===== src/rtl/stepper_drive_output.sv =====
// Stepper driver output stage: a step/dir pulse generator with microstep
// position tracking and microstep-mode sequencing, plus a serial DAC writer
// that pushes the peak-current code to the driver's reference DAC.
module stepper_drive_output #(
  parameter int unsigned STEP_HIGH = 4,
  parameter int unsigned SCLK_DIV  = 4,
  parameter logic [3:0]  DAC_CMD   = 4'b0011
) (
  input  logic        clk,
  input  logic        reset,
  input  logic        enable,
  input  logic        dir_in,
  input  logic [15:0] step_period,
  input  logic [1:0]  usteps,
  input  logic [7:0]  peak_current,
  output logic        step,
  output logic        dir,
  output logic [1:0]  ms,
  output logic [2:0]  ustep_idx,
  output logic        dac_cs_n,
  output logic        dac_sclk,
  output logic        dac_sdi,
  output logic        dac_busy
);

  // The period is never allowed below twice the pulse width so every pulse
  // has at least as much low time as high time.
  localparam logic [15:0] MIN_PERIOD = 16'(2 * STEP_HIGH);
  localparam logic [15:0] HIGH_LAST  = 16'(STEP_HIGH - 1);
  localparam logic [15:0] HALF_LAST  = 16'(SCLK_DIV - 1);
  localparam logic [15:0] GAP_LAST   = 16'(2 * SCLK_DIV - 1);
  localparam logic [4:0]  LAST_HALF  = 5'd31;

  typedef enum logic [1:0] {
    IDLE  = 2'd0,
    LOAD  = 2'd1,
    SHIFT = 2'd2,
    GAP   = 2'd3
  } dac_state_e;

  // Step generator state
  logic [15:0] cnt_q, cnt_d;
  logic [15:0] period_q, period_d;
  logic [15:0] high_cnt_q, high_cnt_d;
  logic        step_q, step_d;
  logic        dir_q, dir_d;
  logic [1:0]  ms_q, ms_d;
  logic [2:0]  ustep_idx_q, ustep_idx_d;

  // DAC writer state
  dac_state_e  state_q, state_d;
  logic [7:0]  code_q, code_d;
  logic [7:0]  last_code_q, last_code_d;
  logic [15:0] shreg_q, shreg_d;
  logic [15:0] div_q, div_d;
  logic [4:0]  half_q, half_d;
  logic        cs_n_q, cs_n_d;
  logic        sclk_q, sclk_d;
  logic        sdi_q, sdi_d;

  logic        running;
  logic [15:0] live_period;
  logic [15:0] cur_period;
  logic        terminal;
  logic [2:0]  ustep_delta;

  // A new period is only picked up at the start of an interval (count 0),
  // so an interval in flight always runs to its latched length.
  assign running     = enable && (step_period != 16'd0);
  assign live_period = (step_period < MIN_PERIOD) ? MIN_PERIOD : step_period;
  assign cur_period  = (cnt_q == 16'd0) ? live_period : period_q;
  assign terminal    = running && (cnt_q == (cur_period - 16'd1));

  // Position increment per step for the active microstep mode (full step = 8/8 = 0 mod 8).
  always_comb begin
    ustep_delta = 3'd0;
    case (ms_q)
      2'b11:   ustep_delta = 3'd1;
      2'b10:   ustep_delta = 3'd2;
      2'b01:   ustep_delta = 3'd4;
      default: ustep_delta = 3'd0;
    endcase
  end

  // Step counter, pulse shaper, position tracking and dir/ms sequencing.
  always_comb begin
    cnt_d       = cnt_q;
    period_d    = period_q;
    high_cnt_d  = high_cnt_q;
    step_d      = step_q;
    dir_d       = dir_q;
    ms_d        = ms_q;
    ustep_idx_d = ustep_idx_q;

    if (!running) begin
      cnt_d = 16'd0;
    end else if (terminal) begin
      cnt_d = 16'd0;
    end else begin
      cnt_d = cnt_q + 16'd1;
    end

    if (running) begin
      period_d = cur_period;
    end

    if (terminal) begin
      step_d      = 1'b1;
      high_cnt_d  = HIGH_LAST;
      ustep_idx_d = dir_q ? (ustep_idx_q + ustep_delta) : (ustep_idx_q - ustep_delta);
    end else if (step_q) begin
      if (high_cnt_q == 16'd0) begin
        step_d = 1'b0;
      end else begin
        high_cnt_d = high_cnt_q - 16'd1;
      end
    end

    if (!step_q && !terminal) begin
      dir_d = dir_in;
    end

    if (!step_q && (ustep_idx_q == 3'd0)) begin
      ms_d = usteps;
    end
  end

  // Step generator registers.
  always_ff @(posedge clk) begin
    if (reset) begin
      cnt_q       <= 16'd0;
      period_q    <= MIN_PERIOD;
      high_cnt_q  <= 16'd0;
      step_q      <= 1'b0;
      dir_q       <= 1'b0;
      ms_q        <= 2'b11;
      ustep_idx_q <= 3'd0;
    end else begin
      cnt_q       <= cnt_d;
      period_q    <= period_d;
      high_cnt_q  <= high_cnt_d;
      step_q      <= step_d;
      dir_q       <= dir_d;
      ms_q        <= ms_d;
      ustep_idx_q <= ustep_idx_d;
    end
  end

  // DAC writer next state: a frame is 32 SCLK half-periods, data changes on falling edges.
  always_comb begin
    state_d     = state_q;
    code_d      = code_q;
    last_code_d = last_code_q;
    shreg_d     = shreg_q;
    div_d       = div_q;
    half_d      = half_q;
    cs_n_d      = cs_n_q;
    sclk_d      = sclk_q;
    sdi_d       = sdi_q;

    case (state_q)
      IDLE: begin
        if (peak_current != last_code_q) begin
          state_d = LOAD;
        end
      end
      LOAD: begin
        code_d  = peak_current;
        shreg_d = {DAC_CMD, peak_current, 4'b0000};
        sdi_d   = DAC_CMD[3];
        cs_n_d  = 1'b0;
        sclk_d  = 1'b0;
        div_d   = 16'd0;
        half_d  = 5'd0;
        state_d = SHIFT;
      end
      SHIFT: begin
        if (div_q == HALF_LAST) begin
          div_d  = 16'd0;
          half_d = half_q + 5'd1;
          if (!half_q[0]) begin
            sclk_d = 1'b1;
          end else begin
            sclk_d = 1'b0;
            if (half_q == LAST_HALF) begin
              cs_n_d      = 1'b1;
              sdi_d       = 1'b0;
              last_code_d = code_q;
              state_d     = GAP;
            end else begin
              sdi_d   = shreg_q[14];
              shreg_d = {shreg_q[14:0], 1'b0};
            end
          end
        end else begin
          div_d = div_q + 16'd1;
        end
      end
      GAP: begin
        if (div_q == GAP_LAST) begin
          div_d   = 16'd0;
          state_d = IDLE;
        end else begin
          div_d = div_q + 16'd1;
        end
      end
      default: begin
        state_d = IDLE;
      end
    endcase
  end

  // DAC writer registers; reset abandons any frame in flight.
  always_ff @(posedge clk) begin
    if (reset) begin
      state_q     <= IDLE;
      code_q      <= 8'h00;
      last_code_q <= 8'h00;
      shreg_q     <= 16'h0000;
      div_q       <= 16'd0;
      half_q      <= 5'd0;
      cs_n_q      <= 1'b1;
      sclk_q      <= 1'b0;
      sdi_q       <= 1'b0;
    end else begin
      state_q     <= state_d;
      code_q      <= code_d;
      last_code_q <= last_code_d;
      shreg_q     <= shreg_d;
      div_q       <= div_d;
      half_q      <= half_d;
      cs_n_q      <= cs_n_d;
      sclk_q      <= sclk_d;
      sdi_q       <= sdi_d;
    end
  end

  assign step      = step_q;
  assign dir       = dir_q;
  assign ms        = ms_q;
  assign ustep_idx = ustep_idx_q;
  assign dac_cs_n  = cs_n_q;
  assign dac_sclk  = sclk_q;
  assign dac_sdi   = sdi_q;
  assign dac_busy  = (state_q != IDLE);

endmodule


===== config.mk =====
export PLATFORM = ihp-sg13g2
export DESIGN_NAME = stepper_drive_output
export DESIGN_NICKNAME = d
export VERILOG_FILES = /design/src/rtl/stepper_drive_output.sv
export SDC_FILE = /design/constraint.sdc
export NUM_CORES = 1
export LEC_CHECK = 0
export CORE_UTILIZATION = 40
export DETAILED_ROUTE_END_ITERATION = 10
export DONT_BUFFER_PORTS = 1
export PLACE_DENSITY = 0.56
export SYNTH_ARGS = -nofsm -noshare
export SYNTH_HDL_FRONTEND = slang
export SYNTH_SLANG_ARGS = --single-unit

===== constraint.sdc =====
create_clock -name clk -period 3.35 [get_ports clk]
set_clock_uncertainty 0.2 [all_clocks]
set_input_delay 0.1675 -clock clk [delete_from_list [all_inputs] [get_ports clk]]
set_output_delay 0.1675 -clock clk [all_outputs]
set_load 0.03 [all_outputs]

==> results.json, run 1 <==
{
  "outcome": "finished, violations left",
  "failed_checks": "max-fanout violations",
  "n_tap_cell": 0,
  "overflow": 0,
  "drv_fanout": 1,
  "post-cts-setup-buffer-count": 0,
  "ys.warnings.count": 1,
  "irDropWorstVdd_mv": 1.74,
  "grt_antenna_before_repair": 0,
  "grt_pass1_vias": 5436,
  "cts_resized": 0,
  "diodes": 0,
  "drc": 0,
  "yosysSeqAreaShare_pct": 44.9,
  "finalInstanceArea_sq_um": 13500,
  "fin_ws_ns": 0.565,
  "grtUsageTotal_pct": 7.16,
  "h-tree-depth": 4,
  "worst_pin_slew_ns": 0.405,
  "final-hold-violation-count": 0,
  "fmax_ghz": 0.359,
  "yosysUniqueCellTypes": 35,
  "path_clk_slew_ns": 0.03,
  "hpwl_um": 16200,
  "drtIter0Drc": 249,
  "power_mw": 3.42,
  "wl_per_cell_um": 25.2,
  "cts_hold_buf": 29,
  "setup-violations-final": 0,
  "power_density_nw_per_um2": 254,
  "start_util_pct": 41.2,
  "cts-root-buf": "buf_8",
  "cts.path.max_buffers": 2,
  "hold_path.class": "primary input to register",
  "cp-endpoint": "high_cnt_q[5]$_SDFFE_PP0P_",
  "slew_headroom_pct": 83.8,
  "drtPass1Iterations": 4,
  "port_buffers": 0,
  "critical_path_class": "register to register",
  "vias": 5472,
  "setup_tns_ns": 0,
  "end_kind": "register",
  "syn_to_final_growth_pct": 15.5,
  "r2r_cells": 12,
  "r2r_start": "cnt_q[12]$_SDFF_PP0_",
  "rows": 44,
  "ys_seq_elements": 107,
  "cts_buffers": 17,
  "place_area_sq_um": 12100,
  "min_path_cells": 4,
  "place_ws_ns": 0.585,
  "io_pins": 41,
  "avgSynthCellArea_sq_um": 15.5,
  "postRouteAntennaNets": 0,
  "dieArea_sq_um": 42300,
  "r2r_slack_ns": 0.56,
  "synthCells": 752,
  "critPathLaunch": "cnt_q[12]$_SDFF_PP0_",
  "drv_cap": 0,
  "critPathArrivalTime_ns": 2.76,
  "layout-drive-gt1-share_pct": 4.10,
  "min_period_over_period_pct": 83.1,
  "r2r_end": "high_cnt_q[5]$_SDFFE_PP0P_",
  "finalCriticalPeriod_ns": 2.79,
  "fin_nets": 930,
  "coreArea_sq_um": 28300,
  "holdWs_ns": 0.0459,
  "die_x_um": 206,
  "start_kind": "register",
  "clk_latency_ns": 0.30,
  "vias_per_cell": 6.06,
  "grt_max_degree": 88,
  "slew_viol_final": 0,
  "cts_tree": "done",
  "leakage_nw": 988,
  "synth.cell_area_sq_um": 11700,
  "cts_sinks": 107,
  "wl_um": 22700,
  "crit_required_ns": 3.32,
  "die_y_um": 206,
  "critical_path.max_fanout": 8,
  "fillers": 1689,
  "rsz0062_at_grt": "no",
  "grt_pass1_wl_um": 35300,
  "gp_congestion": 0.469
}
stage by stage:
stage               util [%]  instances
floorplan                  -        858
global route            47.6        903
CTS                     47.1        887
global placement        42.7        836
detailed placement      42.7        836
finish                  47.6        903
cell families (layout without fill, tap and decap cells):
| logic type | Yosys count | count (layout) | share of synthesized area, % |
|---|---|---|---|
| AOI/OAI and AO/OA | 127 | 127 | 10.8 |
| xor gates and xnor gates | 49 | 49 | 6.10 |
| buffers and inverters | 79 | 124 | 5.93 |
| DFF | 107 | 107 | 44.9 |
| muxes | 12 | 12 | 1.87 |
| other | 1 | 107 | 0.0622 |
| and+or+nand+nor | 377 | 377 | 30.3 |
metal layers:
layer	share of wire [%]	wire length [um]	global-route usage, %	vias up
Metal1	-	-	-	2896
Metal2	51	11600	17.4	2473
Metal3	47	10600	11.8	103
Metal4	2.5	567	0.0629	0
Metal5	0	0	0	-
cells in the mapped netlist, drive strengths merged:
cell type    n  area share (%)
tiehi        1           0.062
nand2b      19             1.5
nor2b       16             1.3
xnor2       26             3.2
nor3        48             3.8
inv         26             1.2
o21ai       36             2.8
nand3       37             2.9
and4         8             1.0
or4          4            0.50
xor2        23             2.9
buf         53             4.7
a22oi        5            0.46
nor2        59             4.0
a221oi      15             1.9
and3        10             1.1
mux2        12             1.9
or2         10            0.78
nand2       87             5.4
nor4        18             2.5
nand4       22             2.1
a21oi       67             5.2
nand3b       9            0.98
or3         10             1.1
a21o         4            0.44
dfrbpq     107              45
and2        20             1.6
sequential cells by signal, summed over array words and instances (netlist names), 2 cells and up:
register and count:
half_q 4, ms 2, last_code_q 8, period_q 16, ustep_idx 3, state_q 2, high_cnt_q 16, div_q 16
code_q 8, shreg_q 11, cnt_q 16
critical path, stage by stage, from the launching register on:
cell and delay (ns):
dfrbpq_1 0.25, nor4_2 0.21, nand4_1 0.35, buf_1 0.20, buf_1 0.16, a221oi_1 0.14, a22oi_1 0.11, mux2_1 0.16
nor4_2 0.16, and3_1 0.26, and2_1 0.18, buf_1 0.19, nor3_1 0.09
area by class of cell:
cell class / instances / area [sq um] / area share, %
multi-input cells: 565 / 5730 / 42.5
clock inverters: 5 / 27.2 / 0.202
flip-flops and latches: 107 / 5240 / 38.9
clock buffers: 17 / 749 / 5.56
repair buffers: 76 / 815 / 6.04
inverters: 26 / 142 / 1.05
tie cells: 107 / 777 / 5.76
cells in the final DEF (no fill, tap or decap), types with 31 or more instances in the layout:
master and instances:
a21oi_1 67, tiehi 107, nand2_1 87, o21ai_1 36, buf_1 47, nor2_1 50
nor3_1 47, inv_1 31, nand3_1 37, dfrbpq_1 107
power breakdown:
group / internal (mW) / switching [mW]
clock: 0.720 / 0.376
sequential: 1.86 / 0.0620
combinational: 0.151 / 0.251
total: 2.73 / 0.689
how the worst min path moves through the flow:
stage                                            from                     endpoint  slack (ns)
after floorplan           high_cnt_q[15]$_SDFFE_PP0P_  high_cnt_q[15]$_SDFFE_PP0P_        0.06
after global placement                 step_period[5]     period_q[5]$_SDFFE_PP0P_        0.08
after detailed placement                        reset  high_cnt_q[13]$_SDFFE_PP0P_        0.06
after CTS                             peak_current[4]      state_q[1]$_SDFFE_PP0P_        0.03
after global routing                  peak_current[5]      state_q[1]$_SDFFE_PP0P_        0.06
final                                 peak_current[5]      state_q[1]$_SDFFE_PP0P_        0.05
Power figures use the tool's default switching activity.
==> inputs of run 2 (changes only) <==
==> constraint.sdc (replaced) <==
create_clock -name clk -period 2.75 [get_ports clk]
set_clock_uncertainty 0.2 [all_clocks]
set_input_delay 0.1375 -clock clk [delete_from_list [all_inputs] [get_ports clk]]
set_output_delay 0.1375 -clock clk [all_outputs]
set_load 0.03 [all_outputs]
==> run 2 against run 1 <==
The run still ends with max-fanout violations unresolved. Critical endpoint is now cnt_q[9]$_SDFF_PP0_. Utilization up 0.17 points. Maximum frequency is 11% higher. Sequential cell count is the same. Design area is 0.36% higher. First-iteration DRC count increased by 0.40%. Worst setup slack got worse by 0.33 ns. Highest routed layer unchanged. Critical path depth grew 1. Sequential power grew 22%. Non-clock buffer count up 6.
==> results.json, run 2 (synthesis gave the netlist of run 1 again) <==
{
  "outcome": "finished, violations left",
  "failed_checks": "max-fanout violations",
  "slew_viol_final": 0,
  "dieArea_sq_um": 42300,
  "rows": 44,
  "setup-violations-final": 0,
  "crit_required_ns": 2.72,
  "seqPwrFrac_pct": 56.2,
  "syn_to_final_growth_pct": 15.9,
  "irDropWorstVdd_mv": 7.58,
  "cts.path.max_buffers": 2,
  "r2r_end": "cnt_q[9]$_SDFF_PP0_",
  "r2r_slack_ns": 0.23,
  "grt_antenna_before_repair": 0,
  "gp_congestion": 0.463,
  "postRouteAntennaNets": 0,
  "cts-root-buf": "buf_8",
  "wl_um": 22300,
  "hpwl_um": 15900,
  "overflow": 0,
  "layout-drive-gt1-share_pct": 4.51,
  "vias_per_cell": 5.96,
  "final-seq-area_sq_um": 5240,
  "start_kind": "register",
  "coreArea_sq_um": 28300,
  "grt_max_degree": 87,
  "cts_buffers": 17,
  "drv_fanout": 1,
  "metal2_length_um": 11600,
  "slew_headroom_pct": 83.4,
  "hold_path_end": "state_q[1]$_SDFFE_PP0P_",
  "critical_path_class": "register to register",
  "final_core_util_pct": 47.7,
  "wl_metal3_um": 10300,
  "r2r_cells": 13,
  "drtPass1Iterations": 4,
  "fin_nets": 936,
  "p_int_mw": 3.33,
  "worst_pin_slew_ns": 0.416,
  "place_inst": 841,
  "final-hold-violation-count": 0,
  "clockPowerShare_pct": 31.9,
  "path_buf_inv": 4,
  "grt_pass1_vias": 5429,
  "h-tree-depth": 4,
  "die_y_um": 206,
  "swShare_pct": 20.1,
  "critPathArrivalTime_ns": 2.49,
  "end_kind": "register",
  "metal4_wirelength_um": 397,
  "clk_latency_ns": 0.30,
  "cts_sinks": 107,
  "crit_path_cell_trace": "nor4_2, and4_1, buf_1, buf_1, and2_1, a221oi_1, nand4_1, nand3_1, nand4_1, buf_2, nand3b_1, buf_2, nor2_1",
  "holdWs_ns": 0.0307,
  "grtUsageTotal_pct": 7.03,
  "fmax_ghz": 0.397,
  "path_clk_slew_ns": 0.03,
  "r2r_start": "cnt_q[4]$_SDFF_PP0_",
  "diodes": 0,
  "leakage_nw": 982,
  "finalCriticalPeriod_ns": 2.52,
  "finalNonFillerCells": 909,
  "power_density_nw_per_um2": 308,
  "start_util_pct": 41.2,
  "fillers": 1698,
  "io_pins": 41,
  "critical_path.max_fanout": 8,
  "drv_cap": 0,
  "hold_path.class": "primary input to register",
  "path_delay_family": "simple AND/OR/NAND/NOR gates",
  "grt_pass1_wl_um": 34800,
  "cpMaxStageDelayCell": "and4_1",
  "multi_input_area_sq_um": 5730,
  "n_tap_cell": 0,
  "setup_tns_ns": 0,
  "drc": 0,
  "cpPeakStageDelay_ns": 0.32,
  "rsz0062_at_grt": "no",
  "vias": 5416,
  "min_from": "peak_current[3]",
  "wl_per_cell_um": 24.5,
  "min_path_cells": 4,
  "die_x_um": 206,
  "port_buffers": 0,
  "drtIter0Drc": 250,
  "mostFrequentLayoutCells": "dfrbpq_1 (107), tiehi (107), nand2_1 (87), a21oi_1 (67)",
  "min_period_over_period_pct": 91.6,
  "p_switching_mw": 0.836,
  "pwr-share-comb_pct": 11.8,
  "cts_tree": "done"
}
[run 2: cell types whose count changed in the layout (fill, tap and decap cells not counted)]
cell / before / now
and3_1: 10 / 9
and3_2: 0 / 1
buf_1: 47 / 50
buf_2: 0 / 3
[run 2: final cells by class]
| class | count | area share [%] |
|---|---|---|
| Inverter | 26 | 1.05 |
| Multi-Input combinational cell | 565 | 42.3 |
| Clock buffer | 17 | 5.54 |
| Tie cell | 107 | 5.74 |
| Sequential cell | 107 | 38.8 |
| Clock inverter | 5 | 0.201 |
| Timing Repair Buffer | 82 | 6.38 |
[run 2: power by group through the flow]
| stage | clock (mW) | combinational (mW) | sequential [mW] |
|---|---|---|---|
| after global routing | 1.42 | 0.554 | 2.35 |
| after CTS | 1.37 | 0.488 | 2.34 |
| after floorplan | 0 | 0.379 | 2.33 |
| after global placement | 0 | 0.436 | 2.36 |
| after detailed placement | 0 | 0.441 | 2.36 |
| final | 1.33 | 0.493 | 2.34 |
[run 2: stage by stage]
step / worst slack, ns / area [sq um] / power [mW]
final: 0.230 / 13500 / 4.17
after global routing: 0.00768 / 13500 / 4.33
after CTS: 0.0930 / 13400 / 4.20
after detailed placement: 0.158 / 12100 / 2.80
after global placement: 0.250 / 12100 / 2.79
after floorplan: 0.714 / 12400 / 2.71
[run 2: worst min-delay path, delay by kind of cell]
| kind | cells | cell delay, ns |
|---|---|---|
| compound gates | 2 | 0.24 |
| xor+xnor | 1 | 0.06 |
| simple gates | 1 | 0.05 |
[run 2: timing repair]
item,in CTS,in global routing
resized for setup,0,2
endpoints found under the setup margin,0,21
hold endpoints to repair,89,0
setup buffers,0,3
hold buffers,29,0
[run 2: metal layers]
| layer | GRT usage [%] | vias to the layer above | part of all wire, % |
|---|---|---|---|
| Metal1 | - | 2905 | - |
| Metal5 | 0 | - | 0 |
| Metal2 | 16.9 | 2425 | 52 |
| Metal3 | 11.7 | 86 | 46 |
| Metal4 | 0 | 0 | 1.8 |
[run 2: worst max-delay path by stage]
stage,start,end,slack [ns],cells past startpoint
after floorplan,cnt_q[12]$_SDFF_PP0_,ustep_idx[0]$_SDFFE_PP0P_,0.71,12
after global placement,cnt_q[12]$_SDFF_PP0_,high_cnt_q[3]$_SDFFE_PP0P_,0.25,11
after detailed placement,cnt_q[12]$_SDFF_PP0_,cnt_q[9]$_SDFF_PP0_,0.16,11
after CTS,cnt_q[12]$_SDFF_PP0_,high_cnt_q[5]$_SDFFE_PP0P_,0.09,11
after global routing,cnt_q[12]$_SDFF_PP0_,cnt_q[9]$_SDFF_PP0_,0.008,13
final,cnt_q[4]$_SDFF_PP0_,cnt_q[9]$_SDFF_PP0_,0.23,13
